File: src/rtl/sync_fifo.sv
// Single-clock FIFO with arbitrary (non-power-of-two) depth, standard or first-word-fall-through
// read, programmable almost-full/almost-empty thresholds, occupancy count and sticky error flags.
module sync_fifo #(
   parameter  int DATA_WIDTH = 8,
   parameter  int DEPTH      = 8,
   parameter  int AF_THRESH  = DEPTH - 2,
   parameter  int AE_THRESH  = 1,
   parameter  int FWFT       = 0,
   localparam int CW         = $clog2(DEPTH + 1)
) (
   input  logic                  clk,
   input  logic                  rst_n,
   input  logic                  clr,
   input  logic                  w_en,
   input  logic [DATA_WIDTH-1:0] data_in,
   input  logic                  r_en,
   output logic [DATA_WIDTH-1:0] data_out,
   output logic                  full,
   output logic                  empty,
   output logic                  almost_full,
   output logic                  almost_empty,
   output logic [CW-1:0]         count,
   output logic                  overflow,
   output logic                  underflow
);

   localparam int            PW       = $clog2(DEPTH);
   localparam logic [PW-1:0] LAST_PTR = PW'(DEPTH - 1);
   localparam logic [CW-1:0] FULL_CNT = CW'(DEPTH);
   localparam logic [CW-1:0] AF_CNT   = CW'(AF_THRESH);
   localparam logic [CW-1:0] AE_CNT   = CW'(AE_THRESH);

   logic [DATA_WIDTH-1:0] mem [DEPTH];
   logic [PW-1:0]         wptr_q, wptr_d;
   logic [PW-1:0]         rptr_q, rptr_d;
   logic [CW-1:0]         count_q, count_d;
   logic                  overflow_q, overflow_d;
   logic                  underflow_q, underflow_d;
   logic                  wr_ok, rd_ok;

   assign full         = (count_q == FULL_CNT);
   assign empty        = (count_q == '0);
   assign almost_full  = (count_q >= AF_CNT);
   assign almost_empty = (count_q <= AE_CNT);
   assign count        = count_q;
   assign overflow     = overflow_q;
   assign underflow    = underflow_q;

   // A flush cycle swallows both requests, so neither side is accepted.
   assign wr_ok = w_en & ~full  & ~clr;
   assign rd_ok = r_en & ~empty & ~clr;

   function automatic logic [PW-1:0] ptr_inc(input logic [PW-1:0] p);
      return (p == LAST_PTR) ? '0 : p + PW'(1);
   endfunction

   // NOTE: every always_comb output gets a default first, so no path can infer a latch.
   always_comb begin
      wptr_d      = wptr_q;
      rptr_d      = rptr_q;
      count_d     = count_q;
      overflow_d  = overflow_q  | (w_en & full  & ~clr);
      underflow_d = underflow_q | (r_en & empty & ~clr);
      if (clr) begin
         wptr_d  = '0;
         rptr_d  = '0;
         count_d = '0;
      end else begin
         if (wr_ok) wptr_d = ptr_inc(wptr_q);
         if (rd_ok) rptr_d = ptr_inc(rptr_q);
         case ({wr_ok, rd_ok})
            2'b10:   count_d = count_q + CW'(1);
            2'b01:   count_d = count_q - CW'(1);
            default: count_d = count_q;
         endcase
      end
   end

   // NOTE: sequential state uses non-blocking assignments so every register samples pre-edge values.
   always_ff @(posedge clk) begin
      if (!rst_n) begin
         wptr_q      <= '0;
         rptr_q      <= '0;
         count_q     <= '0;
         overflow_q  <= 1'b0;
         underflow_q <= 1'b0;
      end else begin
         wptr_q      <= wptr_d;
         rptr_q      <= rptr_d;
         count_q     <= count_d;
         overflow_q  <= overflow_d;
         underflow_q <= underflow_d;
      end
   end

   // NOTE: the storage array has no reset; count/empty guarantee stale words are never presented.
   always_ff @(posedge clk) begin
      if (wr_ok) mem[wptr_q] <= data_in;
   end

   generate
      if (FWFT != 0) begin : g_fwft
         assign data_out = empty ? '0 : mem[rptr_q];
      end else begin : g_std
         logic [DATA_WIDTH-1:0] dout_q;
         always_ff @(posedge clk) begin
            if (!rst_n)     dout_q <= '0;
            else if (rd_ok) dout_q <= mem[rptr_q];
         end
         assign data_out = dout_q;
      end
   endgenerate

endmodule

File: config.mk
export PLATFORM = ihp-sg13g2
export DESIGN_NAME = sync_fifo
export DESIGN_NICKNAME = d
export VERILOG_FILES = /design/src/rtl/sync_fifo.sv
export SDC_FILE = /design/constraint.sdc
export NUM_CORES = 1
export LEC_CHECK = 0
export BUFFER_PORTS_ARGS = -buffer_cell sg13g2_buf_2
export CORE_MARGIN = 25
export CORE_UTILIZATION = 65
export CTS_BUF_LIST = sg13g2_buf_8
export CTS_CLUSTER_SIZE = 7
export DETAILED_ROUTE_END_ITERATION = 16
export GPL_TIMING_DRIVEN = 0
export PLACE_DENSITY = 0.86
export SLEW_MARGIN = 20
export SYNTH_ARGS = -nofsm -noshare
export SYNTH_HDL_FRONTEND = slang
export SYNTH_SLANG_ARGS = --single-unit
File: constraint.sdc
create_clock -name clk -period 2 [get_ports clk]
set_clock_uncertainty 0.1 [all_clocks]
set_input_delay 0.2 -clock clk [delete_from_list [all_inputs] [get_ports clk]]
set_output_delay 0.2 -clock clk [all_outputs]
set_load 0.02 [all_outputs]
==> impl_results.md <==
* Tap cell count at 0
* Worst r2r dst: mem[0][6]
* DP HPWL at ~9000 um
* Final slew viol count at 0
* WP buf/inv at 3
* Hold Path Class: in -> reg
* Final min period at ~1.8 ns
* Placed Cells at a little over 400
* HP Start: data_in[2]
* Number of I/O pins at 31
* Area growth syn-to-layout at 20.0%
* Cell Pwr Density at 428 mW/mm^2
* DR vias/cell at slightly below 6
* Placed inst area at roughly 0.0081 mm^2
* Row count at 27
* Post-Syn Area at 0.00716 mm^2
* Max_cap viols at 0
* WL final at 11,900 um
* Top-area cell type share of the netlist area at 0.575
* Finish-stage setup viols at 0
* Final TNS setup at 0 ns
* Pwr Total at around 0.0037 W
* Top cells by area, synth: dfrbpq_1, mux2_1, mux4_1, a21oi_1, nor2b_1
* Input/output buffers at 30
* Sequential share of the synthesized area at 0.575
* Failing checks: fanout limit
* H-tree lvl count at 4
* Slowest stage delay, CP at approximately 0.52 ns
* Synth Instances at around 290
* Reg clk slew, reported paths at 0.03 ns
* Initial DRC count at 174
* Req. time, crit path at 2.00 ns
* Worst IR Drop VDD at between 0.003 and 0.004 V
* Layout Utilization at 0.808
* Global-route total usage across every layer at 0.0714
* DR pass1 iterations at 4
* Setup crit start: count[1]
* Status: complete, but fails checks
* Share of layout cells above drive strength 1 at 0.150
* Non-Filler Instances at between 400 and 500
* Achievable Freq at ~550 MHz
* Slew HR at 0.732
* Via count at approximately 2,600
* Worst-path maximum fanout at 8
* Drt wl/cell at ~27 um
* Cell chain of the critical path: buf_16, buf_1, or2_2, o21ai_1, buf_4, nor4_2, mux2_1
* CP max-delay cell: nor4_2
* Initial core utilization at 0.674
* Clock buffer depth at 2
* First-pass GRT wire length at ~19,000 um
* Synthesized flop and latch total at 84
* Root buffer cell: buf_8
* Die area at 0.0240 mm^2
* Most frequent cells in the layout: dfrbpq_1, tiehi, mux2_1
* Fin area at 0.00859 mm^2
* Reg2reg path depth at 7
* Post-DRT Antenna Nets at 0
* Reg2reg start: count[1]
* Total Nets Final at 444
* Die height at 155 um
* Worst setup endpoint: mem[0][6]
* Worst slew pin tran at about 0.67 ns
* Critical path arrival at 1.83 ns
* Num CTS Buffers at 17
* Initial antenna violation count at 0
* Yosys warns at 1
* Number of global-route vias before repair at approximately 2,600
* Sinks on Clock Net at 84
* Avg Cell Area, Syn at 25.0 um^2
* Crit path max-delay family: simple AND/OR/NAND/NOR gates
* Nature of the critical path endpoint: flop
* Resize count post-CTS at 0
* Yosys cell types at 33
* Cts hold-fix bufs at 0
* Die width at approximately 150 um
* Final Cycle Share at 0.914
* Gp weighted congestion at roughly 0.52
* Final Hold Viols at 0
* Startpoint Class: flop
* Ant diodes at 0
* CTS tree: done
* DRC at 0
* Max-fanout violation count at 1
* Largest net degree at the start of global routing at 17
* Post-CTS Setup Bufs at 0
* Unrepaired setup endpoints after global routing: no
* Core Footprint at about 0.011 mm^2
* Synth area leader: dfrbpq_1
* Pleak at between 150 and 200 nW
* Worst-skew pair later-pin latency at roughly 0.23 ns
* Reg2Reg Setup Slack at 0.17 ns
* Critical path class: reg -> reg
* WP depth at 7
* Remaining Overflow, GRT at 0
[layer usage]
metal / wire (um) / GRT usage / up-vias / share of wire
Metal5: 1 / 0 / - / 0.000084
Metal4: 362 / 0 / 2 / 0.030
Metal3: 5070 / 0.105 / 54 / 0.43
Metal2: 6430 / 0.191 / 1144 / 0.54
Metal1: - / - / 1353 / -
[cell usage after synthesis]
| cell | number |
|---|---|
| or4_2 | 1 |
| mux4_1 | 16 |
| a22oi_1 | 1 |
| a21oi_2 | 1 |
| buf_8 | 1 |
| nand2_1 | 2 |
| o21ai_1 | 11 |
| inv_1 | 4 |
| nand3_1 | 3 |
| nor2b_1 | 12 |
| xnor2_1 | 3 |
| nor4_1 | 1 |
| or3_2 | 1 |
| buf_4 | 2 |
| xor2_1 | 2 |
| a21o_1 | 1 |
| nor2b_2 | 1 |
| a21oi_1 | 23 |
| buf_16 | 1 |
| nor3_1 | 4 |
| dfrbpq_1 | 84 |
| tiehi | 1 |
| and2_1 | 2 |
| inv_2 | 1 |
| nand2b_1 | 4 |
| buf_1 | 10 |
| nor2_2 | 1 |
| buf_2 | 3 |
| nand4_1 | 6 |
| or2_2 | 1 |
| mux2_1 | 68 |
| nor2_1 | 11 |
| nor4_2 | 4 |
[cell families (layout without fill, tap and decap cells)]
logic type	Yosys count	after routing	share of synthesized area
muxes	84	84	0.257
DFF	84	84	0.575
and+or+nand+nor	54	54	0.0768
AOI/OAI and AO/OA	37	37	0.0484
buffers and inverters	22	93	0.0317
xor gates and xnor gates	5	5	0.0101
other	1	84	0.00101
[how the worst min path moves through the flow]
stage                      to  cells past startpoint
floorplan           mem[0][0]                      1
global placement     overflow                      2
detailed placement  underflow                      2
CTS                 mem[6][2]                      2
global route        mem[0][3]                      2
finish              mem[6][2]                      2
[report_power, final]
part,internal (W),total [W],switching (W)
Combinational,0.000102,0.000190,0.0000873
Sequential,0.00238,0.00241,0.0000296
Clock,0.000636,0.00107,0.000436
Total,0.00312,0.00368,0.000553
[cell type report]
cell class,count,area (um^2)
sequential,84,4120
inverter,5,29.0
tie,84,610
timing repair buffer,42,361
clock buffer,17,401
buffer,17,198
multi-input combinational,180,2810
clock inverter,12,65.3
fill,382,2040
[sequential cells by signal, indices dropped and copies added (netlist names)]
signal	flops
count	4
data_out	8
mem	64
overflow	1
rptr_q	3
underflow	1
wptr_q	3
[per-stage QoR]
step | hold WS [ns] | setup slack [ns]
2_1_floorplan | 0.199 | 0.621
3_3_place_gp | 0.174 | 0.359
3_5_place_dp | 0.174 | 0.0648
4_1_cts | 0.104 | 0.0564
5_1_grt | 0.101 | 0.0277
6_report | 0.116 | 0.171
Note: power is estimated with default switching activity, not from simulation.
